--- config.mk ---
export PLATFORM = asap7
export DESIGN_NAME = control_tx
export DESIGN_NICKNAME = d
export VERILOG_FILES = /design/src/rtl/enum_type.sv /design/src/rtl/bin2bcd.sv /design/src/rtl/control_tx.sv
export SDC_FILE = /design/constraint.sdc
export NUM_CORES = 1
export LEC_CHECK = 0
export BUFFER_PORTS_ARGS = -buffer_cell BUFx2_ASAP7_75t_R
export CAP_MARGIN = 20
export CORE_ASPECT_RATIO = 1.5
export CORE_MARGIN = 2.5
export CORE_UTILIZATION = 64
export CORNER = TC
export CTS_BUF_LIST = BUFx8_ASAP7_75t_R
export CTS_CLUSTER_DIAMETER = 20
export DETAILED_ROUTE_END_ITERATION = 16
export GPL_TIMING_DRIVEN = 0
export PLACE_DENSITY = 0.85
export RECOVER_POWER = 25
export SLEW_MARGIN = 30
export SYNTH_ARGS = -nofsm -noshare
export SYNTH_HDL_FRONTEND = slang
export SYNTH_SLANG_ARGS = --single-unit
--- constraint.sdc ---
# times in ps, capacitances in fF
create_clock -name clk -period 430 [get_ports clk]
set_clock_uncertainty 20 [all_clocks]
set_input_delay 21.5 -clock clk [delete_from_list [all_inputs] [get_ports clk]]
set_output_delay 21.5 -clock clk [all_outputs]
set_load 1 [all_outputs]
--- src/rtl/enum_type.sv ---
// Shared types for the game controller: action codes, transmit FSM states,
// ASCII constants and the action-to-character mapping used by control_tx.
package enum_type;

    typedef enum logic [3:0] {
        NONE       = 4'd0,
        LEFT       = 4'd1,
        RIGHT      = 4'd2,
        DOWN       = 4'd3,
        DROP       = 4'd4,
        HOLD       = 4'd5,
        ROTATE     = 4'd6,
        ROTATE_REV = 4'd7,
        BAR        = 4'd8,
        WAIT       = 4'd9
    } state_type;

    typedef enum logic [2:0] {
        IDLE,
        CONVERT,
        LOAD,
        PULSE,
        WAIT_START,
        WAIT_DONE
    } tx_state_t;

    localparam logic [7:0] ASCII_LEFT       = 8'h61; // 'a'
    localparam logic [7:0] ASCII_RIGHT      = 8'h64; // 'd'
    localparam logic [7:0] ASCII_DOWN       = 8'h73; // 's'
    localparam logic [7:0] ASCII_DROP       = 8'h77; // 'w'
    localparam logic [7:0] ASCII_HOLD       = 8'h63; // 'c'
    localparam logic [7:0] ASCII_ROTATE     = 8'h78; // 'x'
    localparam logic [7:0] ASCII_ROTATE_REV = 8'h7A; // 'z'
    localparam logic [7:0] ASCII_BAR        = 8'h62; // 'b'
    localparam logic [7:0] ASCII_S          = 8'h53; // 'S'
    localparam logic [7:0] ASCII_BANG       = 8'h21; // '!'
    localparam logic [7:0] ASCII_CR         = 8'h0D;
    localparam logic [7:0] ASCII_LF         = 8'h0A;
    localparam logic [7:0] ASCII_ZERO       = 8'h30;

    typedef struct packed {
        logic       valid;
        logic [7:0] ch;
    } action_code_t;

    // NONE, WAIT and unused codes come back with valid=0 and are never queued.
    function automatic action_code_t encode_action(input state_type a);
        action_code_t r;
        r.valid = 1'b1;
        r.ch    = 8'h00;
        case (a)
            LEFT:       r.ch = ASCII_LEFT;
            RIGHT:      r.ch = ASCII_RIGHT;
            DOWN:       r.ch = ASCII_DOWN;
            DROP:       r.ch = ASCII_DROP;
            HOLD:       r.ch = ASCII_HOLD;
            ROTATE:     r.ch = ASCII_ROTATE;
            ROTATE_REV: r.ch = ASCII_ROTATE_REV;
            BAR:        r.ch = ASCII_BAR;
            default:    r.valid = 1'b0;
        endcase
        return r;
    endfunction

endpackage

--- src/rtl/bin2bcd.sv ---
// Sequential double-dabble: one shift per cycle, done pulses W+1 cycles
// after start. Only five BCD digits are kept, so wider inputs print mod 100000.
module bin2bcd #(
    parameter int W = 16
) (
    input  logic         clk,
    input  logic         rst,
    input  logic         start,
    input  logic [W-1:0] bin,
    output logic         done,
    output logic [19:0]  bcd
);
    localparam int CNT_W = $clog2(W + 1);

    logic [W-1:0]     sh_q, sh_d;
    logic [19:0]      bcd_q, bcd_d, adj;
    logic [CNT_W-1:0] cnt_q, cnt_d;
    logic             done_q, done_d;

    // Add-3 correction on every digit >= 5, then shift one bit in.
    always_comb begin
        adj = bcd_q;
        for (int i = 0; i < 5; i++) begin
            if (bcd_q[4*i +: 4] >= 4'd5) adj[4*i +: 4] = bcd_q[4*i +: 4] + 4'd3;
        end
        sh_d   = sh_q;
        bcd_d  = bcd_q;
        cnt_d  = cnt_q;
        done_d = 1'b0;
        if (start) begin
            sh_d  = bin;
            bcd_d = 20'd0;
            cnt_d = CNT_W'(W);
        end else if (cnt_q != '0) begin
            {bcd_d, sh_d} = {adj, sh_q} << 1;
            cnt_d         = cnt_q - 1'b1;
            done_d        = (cnt_q == CNT_W'(1));
        end
    end

    // Converter state registers.
    always_ff @(posedge clk or posedge rst) begin
        if (rst) begin
            sh_q   <= '0;
            bcd_q  <= '0;
            cnt_q  <= '0;
            done_q <= 1'b0;
        end else begin
            sh_q   <= sh_d;
            bcd_q  <= bcd_d;
            cnt_q  <= cnt_d;
            done_q <= done_d;
        end
    end

    assign done = done_q;
    assign bcd  = bcd_q;

endmodule

--- src/rtl/control_tx.sv ---
// UART transmit companion: queues executed actions as single ASCII bytes and
// sends score updates as "Sddddd\r\n". A pending score line always wins over
// queued actions, and a line is never interleaved with action bytes.
module control_tx
    import enum_type::*;
#(
    parameter int QSIZE   = 16,
    parameter int SCORE_W = 16
) (
    input  logic                   clk,
    input  logic                   rst,
    input  logic                   ev_valid,
    input  state_type              ev,
    input  logic                   score_valid,
    input  logic [SCORE_W-1:0]     score,
    input  logic                   is_transmitting,
    output logic                   transmit,
    output logic [7:0]             tx_byte,
    output logic [$clog2(QSIZE):0] fifo_count,
    output logic                   dropped,
    output logic                   busy
);
    localparam int AW = $clog2(QSIZE);
    localparam int CW = AW + 1;

    logic [7:0]         fifo_mem [QSIZE];
    logic [AW-1:0]      wr_ptr_q, wr_ptr_d, rd_ptr_q, rd_ptr_d;
    logic [CW-1:0]      count_q, count_d;
    logic               dropped_q, dropped_d;
    logic               score_pending_q, score_pending_d;
    logic [SCORE_W-1:0] score_hold_q, score_hold_d;

    tx_state_t          state_q;
    logic               transmit_q;
    logic [7:0]         tx_byte_q;
    logic [2:0]         idx_q;
    logic               line_q;

    action_code_t       ev_code;
    logic               full, empty, launch_ok, launch_score, launch_fifo, launch_bang;
    logic               push, pop;
    logic               bcd_done;
    logic [19:0]        bcd;
    logic [7:0]         msg [8];

    bin2bcd #(.W(SCORE_W)) u_bin2bcd (
        .clk   (clk),
        .rst   (rst),
        .start (launch_score),
        .bin   (score_hold_q),
        .done  (bcd_done),
        .bcd   (bcd)
    );

    // Launch decisions, FIFO bookkeeping, drop flag and score capture.
    always_comb begin
        ev_code      = encode_action(ev);
        empty        = (count_q == '0);
        full         = (count_q == CW'(QSIZE));
        launch_ok    = (state_q == IDLE) && !is_transmitting;
        launch_score = launch_ok && score_pending_q;
        launch_fifo  = launch_ok && !score_pending_q && !empty;
        launch_bang  = launch_ok && !score_pending_q && empty && dropped_q;
        pop          = launch_fifo;
        push         = ev_valid && ev_code.valid && (!full || pop);

        wr_ptr_d = push ? wr_ptr_q + 1'b1 : wr_ptr_q;
        rd_ptr_d = pop  ? rd_ptr_q + 1'b1 : rd_ptr_q;
        count_d  = count_q;
        case ({push, pop})
            2'b10:   count_d = count_q + 1'b1;
            2'b01:   count_d = count_q - 1'b1;
            default: count_d = count_q;
        endcase

        dropped_d = dropped_q;
        if (launch_bang) dropped_d = 1'b0;
        if (ev_valid && ev_code.valid && full && !pop) dropped_d = 1'b1;

        // A strobe in the launch cycle wins, so the newer value waits for the next line.
        score_pending_d = score_pending_q;
        score_hold_d    = score_hold_q;
        if (launch_score) score_pending_d = 1'b0;
        if (score_valid) begin
            score_pending_d = 1'b1;
            score_hold_d    = score;
        end
    end

    // Byte sequence of a score line, indexed by idx_q.
    always_comb begin
        msg[0] = ASCII_S;
        msg[1] = ASCII_ZERO + {4'd0, bcd[19:16]};
        msg[2] = ASCII_ZERO + {4'd0, bcd[15:12]};
        msg[3] = ASCII_ZERO + {4'd0, bcd[11:8]};
        msg[4] = ASCII_ZERO + {4'd0, bcd[7:4]};
        msg[5] = ASCII_ZERO + {4'd0, bcd[3:0]};
        msg[6] = ASCII_CR;
        msg[7] = ASCII_LF;
    end

    // FIFO pointers, occupancy, drop flag and pending score.
    always_ff @(posedge clk or posedge rst) begin
        if (rst) begin
            wr_ptr_q        <= '0;
            rd_ptr_q        <= '0;
            count_q         <= '0;
            dropped_q       <= 1'b0;
            score_pending_q <= 1'b0;
            score_hold_q    <= '0;
        end else begin
            wr_ptr_q        <= wr_ptr_d;
            rd_ptr_q        <= rd_ptr_d;
            count_q         <= count_d;
            dropped_q       <= dropped_d;
            score_pending_q <= score_pending_d;
            score_hold_q    <= score_hold_d;
        end
    end

    // FIFO storage; contents need no reset since the pointers define validity.
    always_ff @(posedge clk) begin
        if (push) fifo_mem[wr_ptr_q] <= ev_code.ch;
    end

    // Transmit sequencer with registered transmit/tx_byte.
    always_ff @(posedge clk or posedge rst) begin
        if (rst) begin
            state_q    <= IDLE;
            transmit_q <= 1'b0;
            tx_byte_q  <= 8'h00;
            idx_q      <= 3'd0;
            line_q     <= 1'b0;
        end else begin
            transmit_q <= 1'b0;
            case (state_q)
                IDLE: begin
                    if (launch_score) begin
                        line_q  <= 1'b1;
                        idx_q   <= 3'd0;
                        state_q <= CONVERT;
                    end else if (launch_fifo) begin
                        tx_byte_q  <= fifo_mem[rd_ptr_q];
                        transmit_q <= 1'b1;
                        line_q     <= 1'b0;
                        state_q    <= PULSE;
                    end else if (launch_bang) begin
                        tx_byte_q  <= ASCII_BANG;
                        transmit_q <= 1'b1;
                        line_q     <= 1'b0;
                        state_q    <= PULSE;
                    end
                end
                CONVERT: begin
                    if (bcd_done) state_q <= LOAD;
                end
                LOAD: begin
                    if (!is_transmitting) begin
                        tx_byte_q  <= msg[idx_q];
                        transmit_q <= 1'b1;
                        state_q    <= PULSE;
                    end
                end
                PULSE: begin
                    state_q <= WAIT_START;
                end
                WAIT_START: begin
                    if (is_transmitting) state_q <= WAIT_DONE;
                end
                WAIT_DONE: begin
                    if (!is_transmitting) begin
                        if (line_q && idx_q != 3'd7) begin
                            idx_q      <= idx_q + 3'd1;
                            tx_byte_q  <= msg[idx_q + 3'd1];
                            transmit_q <= 1'b1;
                            state_q    <= PULSE;
                        end else begin
                            line_q  <= 1'b0;
                            state_q <= IDLE;
                        end
                    end
                end
                default: state_q <= IDLE;
            endcase
        end
    end

    assign transmit   = transmit_q;
    assign tx_byte    = tx_byte_q;
    assign fifo_count = count_q;
    assign dropped    = dropped_q;
    assign busy       = (state_q != IDLE);

endmodule

==> summary.txt, run 1 <==
Power
  • Pwr Total: 2.56 mW
  • NetSw: 0.935 mW
  • Peak VDD IR: 4.46 mV
  • Combinational fraction of design power: 48.6%
  • Power density over the cells: 15700 nW/um^2
  • Reg power frac: 38.1%
  • Clock power share: 13.3%
  • Sw Ratio: 36.5%
  • Leakage power: 125 nW
  • Int Pwr: 1.62 mW

STA
  • Slew Limit Fails: 0
  • Setup_tns: 0 ps
  • Slew HR: 46.3%
  • Fmax: 2390 MHz
  • Tmin final: 418 ps
  • Worst slew pin tran: 172 ps
  • Fin worst setup slack: 12.3 ps
  • Final Setup Violations: 0
  • Fin. Hold Viols: 0
  • Hold_ws: 5.08 ps
  • Final period util: 97.1%

Floorplanning
  • Die ar.: 402 um^2
  • Die H: 23.3 um
  • Initial Util: 65.2%
  • FP Rows: 67
  • Boundary pin count: 41
  • Core area: 220 um^2
  • Die span in x: 17.2 um

Yosys
  • Seq/Total Area, Yosys: 42.8%
  • #FFs+latches synth: 184
  • Syn Inst Count: 1090
  • Post-Syn Area: 143 um^2
  • Mean Syn Cell Area: 0.132 um^2
  • Asr flop ratio synth: 47.8%
  • Synth warn: 1
  • Top post-synthesis cells by area: DFFASRHQNx1 23%, DFFHQNx1 20%, NAND2x1 8.8%, AO21x1 7.5%, OA211x2 5.5%
  • Post-synth top cells: 144 x NAND2x1, 123 x AO21x1, 119 x INVx1
  • Yosys top cell area share: 23.3%
  • Synth Flop Type: DFFHQNx1
  • Count leader, synth: NAND2x1
  • Largest area contributor in the netlist: DFFASRHQNx1
  • Unique masters post-synth: 42

Critical path
  • CP required: 458 ps
  • Crit start category: flip-flop
  • CP max FO: 9
  • CP Class: flip-flop to flip-flop
  • CP Buf/Inv Count: 5
  • CP max stage delay: 62 ps
  • Setup slack, reg-to-reg: 12 ps
  • CP Cell Sequence: BUFx6f, AND3x4, INVx2, OR4x1, BUFx3, AOI21x1, FAx1, INVx1, FAx1, INVx1, AND3x1, AO21x1, XNOR2x2
  • CP Capture Type: flip-flop
  • WP data arrival: 445 ps
  • Largest delay share family, worst path: buffers and inverters
  • CP max-delay cell: DFFASRHQNx1

Drt
  • DR iter-0 viols: 263
  • Vias per cell: 7.16
  • Total routed wirelength: 3030 um
  • Routed len/inst: 2.10 um
  • DRC: 0
  • Total number of vias: 10300
  • Antenna viol nets, final: 0
  • First-pass iteration count of the detailed router: 4

Finish
  • Total Nets Final: 1323
  • Area Overhead vs Synth: 13.4%
  • Share of cells above drive strength 1: 34.1%
  • Diode count: 0
  • Util after Layout: 74.0%

Clocking
  • CTS tree: done
  • CTS Buffer Depth: 2
  • Clock sink count: 184
  • CTS buffer count: 17
  • Root Buffer: BUFx8
  • Clock Latency Late Sink: 66 ps
  • H-tree Lvls: 4
  • Clk slew on worst S/H paths: 19 ps
  • # resized after CTS: 0

Global route
  • First-pass GRT wire length: 4850 um
  • Largest net degree at the start of global routing: 39
  • Gr ovfl total: 0
  • Vias in the first global route: 9725
  • All-Layer GR Usage: 9.23%

Place
  • RD Place Congestion: 0.573
  • IO buf count: 38
  • Place WS: -1.14 ps
  • Dpl hpwl: 2200 um

Status
  • Status: finished clean

Worst hold path
  • Hold WC Path Type: input port to flip-flop

Job
  • Max_cap viols: 0
-- final cells by class --
type                       count  area, um^2
inverter                     122        5.38
sequential                   184        61.4
timing repair buffer         100        7.32
clock buffer                  18        3.15
clock inverter                14        1.06
tap                          134        3.91
tie                           89        3.89
fill                        1108        57.2
multi-input combinational    701        69.9
buffer                        81        6.60
-- repair_timing --
action,4_1_cts,5_1_grt
hold buffers,58,0
cloned,0,0
hold endpoints to repair,111,0
endpoints found under the setup margin,1,1
pin swaps,0,1
setup buffers,1,1
-- cell families after synthesis --
kind of cell             Yosys count  share of synthesized area [%]
flip-flops                       184                           42.8
other                              2                         0.0610
AO/OA/AOI/OAI                    318                           23.5
adder cells (fa/ha/maj)            2                          0.285
XOR/XNOR                          17                           1.90
buffers and inverters            203                           8.36
AND/OR/NAND/NOR                  364                           23.1
-- worst reg2reg max path, delay by kind of cell (launching register included) --
kind	cells	stage delay, ps
buf+inv	5	102
simple gates	3	93
flops	1	62
fa+ha+maj	2	54
compound gates	2	46
xor+xnor	1	24
-- flip-flops by register name, summed over array words and instances (netlist names) --
register and flops:
dropped 1, fifo_mem 96, idx_q 3, line_q 1
score_hold_q 16, u_bin2bcd.sh_q 16, transmit 1, u_bin2bcd.done 1
rd_ptr_q 4, state_q 3, fifo_count 5, u_bin2bcd.cnt_q 5
u_bin2bcd.bcd 20, score_pending_q 1, tx_byte 7, wr_ptr_q 4
-- worst paths after layout --
| kind | start | end | cells past startpoint |
|---|---|---|---|
| max in group asynchronous | rst | u_bin2bcd.bcd[9] | 6 |
| max reg2reg | state_q[2] | fifo_count[3] | 13 |
| min | ev[1] | fifo_mem[11][1] | 4 |
| min reg2reg | fifo_mem[3][0] | fifo_mem[3][0] | 1 |
| max | state_q[2] | fifo_count[3] | 13 |
| min in group asynchronous | rst | fifo_count[2] | 6 |
-- power by group through the flow --
| stage | logic [mW] | clock network (mW) | registers (mW) |
|---|---|---|---|
| detailed placement | 1.22 | 0 | 0.989 |
| global placement | 1.21 | 0 | 0.987 |
| floorplan | 1.08 | 0 | 0.969 |
| CTS | 1.24 | 0.342 | 0.973 |
| global route | 1.30 | 0.356 | 0.986 |
| finish | 1.24 | 0.341 | 0.975 |
-- layer usage --
layer / up-vias / routed length, um / global-route usage, %
M1: 3956 / - / -
M2: 5731 / 943 / 17.0
M3: 562 / 1760 / 22.6
M4: 81 / 219 / 1.70
M5: 0 / 106 / 2.78
M6: 0 / 0 / 0
M7: - / 0 / 0
-- layout by cell type (no fill, tap or decap), types with 18 or more instances in the layout --
cell type / count
INVx1: 121
AND2x2: 65
BUFx2: 159
AO21x1: 123
AND3x1: 28
NAND2x1: 144
DFFHQNx1: 96
TIEHIx1: 88
NOR2x1: 53
OA211x2: 68
OR3x1: 36
DFFASRHQNx1: 88
BUFx8: 18
AOI21x1: 18
OA21x2: 58
-- through the flow --
step	std cells	area (um^2)
after global placement	1349	154
after global routing	1443	163
after floorplan	1177	147
final	1443	163
after detailed placement	1351	155
after CTS	1442	163
Power figures use the tool's default switching activity.
==> run 2: changes to the inputs <==
--- a/config.mk
+++ b/config.mk
@@ -5,7 +5,7 @@
 export SDC_FILE = /design/constraint.sdc
 export NUM_CORES = 1
 export LEC_CHECK = 0
-export BUFFER_PORTS_ARGS = -buffer_cell BUFx2_ASAP7_75t_R
+export BUFFER_PORTS_ARGS = -buffer_cell BUFx4_ASAP7_75t_R
 export CAP_MARGIN = 20
 export CORE_ASPECT_RATIO = 1.5
 export CORE_MARGIN = 2.5
==> summary.txt, run 2 (synthesized netlist as in run 1, its figures left out) <==
STA
  • Final Setup Violations: 0 (unchanged)
  • Tmin final: 414 ps (-3.57 ps)
  • Fin. Hold Viols: 0 (unchanged)
  • Worst slew pin tran: 163 ps (-8.45 ps)
  • Fmax: 2410 MHz (+0.86%)
  • Slew Limit Fails: 0 (unchanged)
  • Unrepaired setup endpoints after global routing: no
  • Fin worst setup slack: 15.9 ps (+3.57 ps)
  • Slew HR: 49.0% (+2.6 points)
  • Final period util: 96.3% (-0.83 points)

Finish
  • Reg area: 61.4 um^2 (unchanged)
  • Util after Layout: 74.4% (+0.39 points)
  • Fillers: 1110 (+0.18%)
  • Largest Register: fifo_mem
  • Share of cells above drive strength 1: 33.9% (-0.15 points)
  • Area Overhead vs Synth: 14.0%
  • Commonest non-fill, non-tap cell in the layout: NAND2x1
  • Largest register FFs: 96 (unchanged)
  • Multi-input logic area: 69.9 um^2 (unchanged)
  • Total Nets Final: 1320 (-0.23%)
  • Diode count: 0 (unchanged)
  • Commonest non-fill, non-tap cells in the layout: 144 x NAND2x1, 123 x AO21x1, 121 x INVx1, 119 x BUFx2, 96 x DFFHQNx1

Floorplanning
  • Core area: 220 um^2 (unchanged)
  • Die ar.: 402 um^2 (unchanged)
  • Die H: 23.3 um (unchanged)
  • FP Rows: 67 (unchanged)
  • Initial Util: 65.2% (unchanged)
  • Die span in x: 17.2 um (unchanged)
  • Boundary pin count: 41 (unchanged)

Global route
  • All-Layer GR Usage: 9.11% (-0.12 points)
  • First-pass GRT wire length: 4770 um (-1.6%)
  • Vias in the first global route: 9362 (-3.7%)
  • Gr ovfl total: 0 (unchanged)
  • Largest net degree at the start of global routing: 38 (-2.6%)

Drt
  • Total number of vias: 10400 (+0.32%)
  • Uppermost layer routed: M6
  • DR WL M3: 1750 um (-0.85%)
  • WL M2: 943 um (unchanged)
  • Vias per cell: 7.20 (+0.53%)
  • Total routed wirelength: 3030 um (-0.16%)
  • First-pass iteration count of the detailed router: 4 (unchanged)
  • M4 wire length: 244 um (+11%)
  • Routed len/inst: 2.10 um (about the same)
  • DRC: 0 (unchanged)
  • DR iter-0 viols: 159 (-40%)
  • Antenna viol nets, final: 0 (unchanged)

Worst hold path
  • Hold WC Path Type: input port to flip-flop
  • HP Start: ev[1]
  • Hold depth: 4 (unchanged)
  • Hold EP: fifo_mem[9][1]

Critical path
  • WP data arrival: 443 ps (-3 ps)
  • CP Class: flip-flop to flip-flop
  • CP required: 458 ps (about the same)
  • CP max FO: 9 (unchanged)
  • Crit start category: flip-flop
  • Critical R2R Launch: state_q[2]
  • CP Capture Type: flip-flop
  • Setup slack, reg-to-reg: 16 ps (+4 ps)
  • R2R Path End: fifo_count[3]
  • Worst r2r path cells: 13 (unchanged)

Place
  • IO buf count: 38 (unchanged)
  • Place WS: -1.80 ps (-0.659 ps)
  • RD Place Congestion: 0.568 (-0.85%)
  • Dpl hpwl: 2190 um (-0.17%)

Clocking
  • Root Buffer: BUFx8
  • Clk slew on worst S/H paths: 19 ps (about the same)
  • H-tree Lvls: 4 (unchanged)
  • CTS Buffer Depth: 2 (unchanged)
  • CTS buffer count: 17 (unchanged)
  • Clock Latency Late Sink: 67 ps (about the same)
  • CTS tree: done
  • Clock sink count: 184 (unchanged)

Power
  • Peak VDD IR: 4.30 mV (-3.6%)
  • Power density over the cells: 15700 nW/um^2 (about the same)
  • Leakage power: 127 nW (+1.4%)

Status
  • Status: finished clean

Job
  • Max_cap viols: 0 (unchanged)
## run 2: timing repair
action / in CTS / in global routing
endpoints found under the hold margin: 110 / 0
hold buffers: 56 / 0
gates resized for setup: 0 / 0
setup buffers: 1 / 0
endpoints found under the setup margin: 1 / 0
## run 2: through the flow
step	hold slack (ps)	area (um^2)	instances	TNS [ps]	power (mW)
global placement	31.4	155	1349	0	2.21
global route	1.68	163	1440	0	2.65
finish	4.96	163	1440	0	2.57
detailed placement	24.2	156	1351	-1.80	2.22
CTS	1.46	164	1440	0	2.56
floorplan	12.0	147	1177	0	2.05
## run 2: report_power, final
| group | leakage (nW) | switching, mW | internal (mW) | total (mW) |
|---|---|---|---|---|
| logic | 84.2 | 0.600 | 0.661 | 1.26 |
| registers | 36.9 | 0.150 | 0.823 | 0.973 |
| clock network | 5.42 | 0.185 | 0.154 | 0.339 |
| total | 127 | 0.934 | 1.64 | 2.57 |
## run 2: layout make-up
class / instances / share of cell area (%)
timing repair buffer: 97 / 5.01
multi-input combinational: 701 / 42.8
tie: 89 / 2.38
buffer: 81 / 4.04
clock buffer: 18 / 1.93
sequential: 184 / 37.5
inverter: 122 / 3.29
tap: 134 / 2.39
clock inverter: 14 / 0.642
## run 2: worst max-delay path by stage
stage                from            end  slack (ps)  cells past startpoint
2_1_floorplan  state_q[2]  fifo_count[3]          22                     13
3_3_place_gp   state_q[2]  fifo_count[3]           4                     13
3_5_place_dp   state_q[2]  fifo_count[3]          -2                     13
4_1_cts        state_q[2]  fifo_count[3]          17                     13
5_1_grt        state_q[2]  fifo_count[3]           4                     13
6_report       state_q[2]  fifo_count[3]          16                     13
## run 2: layer usage
layer | vias to the layer above | global-route usage (%)
M1 | 3950 | -
M2 | 5692 | 17.4
M3 | 641 | 22.2
M4 | 78 | 1.59
M5 | 2 | 2.29
M6 | 0 | 0
M7 | - | 0
## run 2: worst max-delay path: stages, from the launching register on
cell and delay [ps]:
DFFASRHQNx1 61, BUFx6f 24, AND3x4 31, INVx2 13, OR4x1 38, BUFx3 29, AOI21x1 24, FAx1 30
INVx1 21, FAx1 24, INVx1 14, AND3x1 24, AO21x1 18, XNOR2x2 24
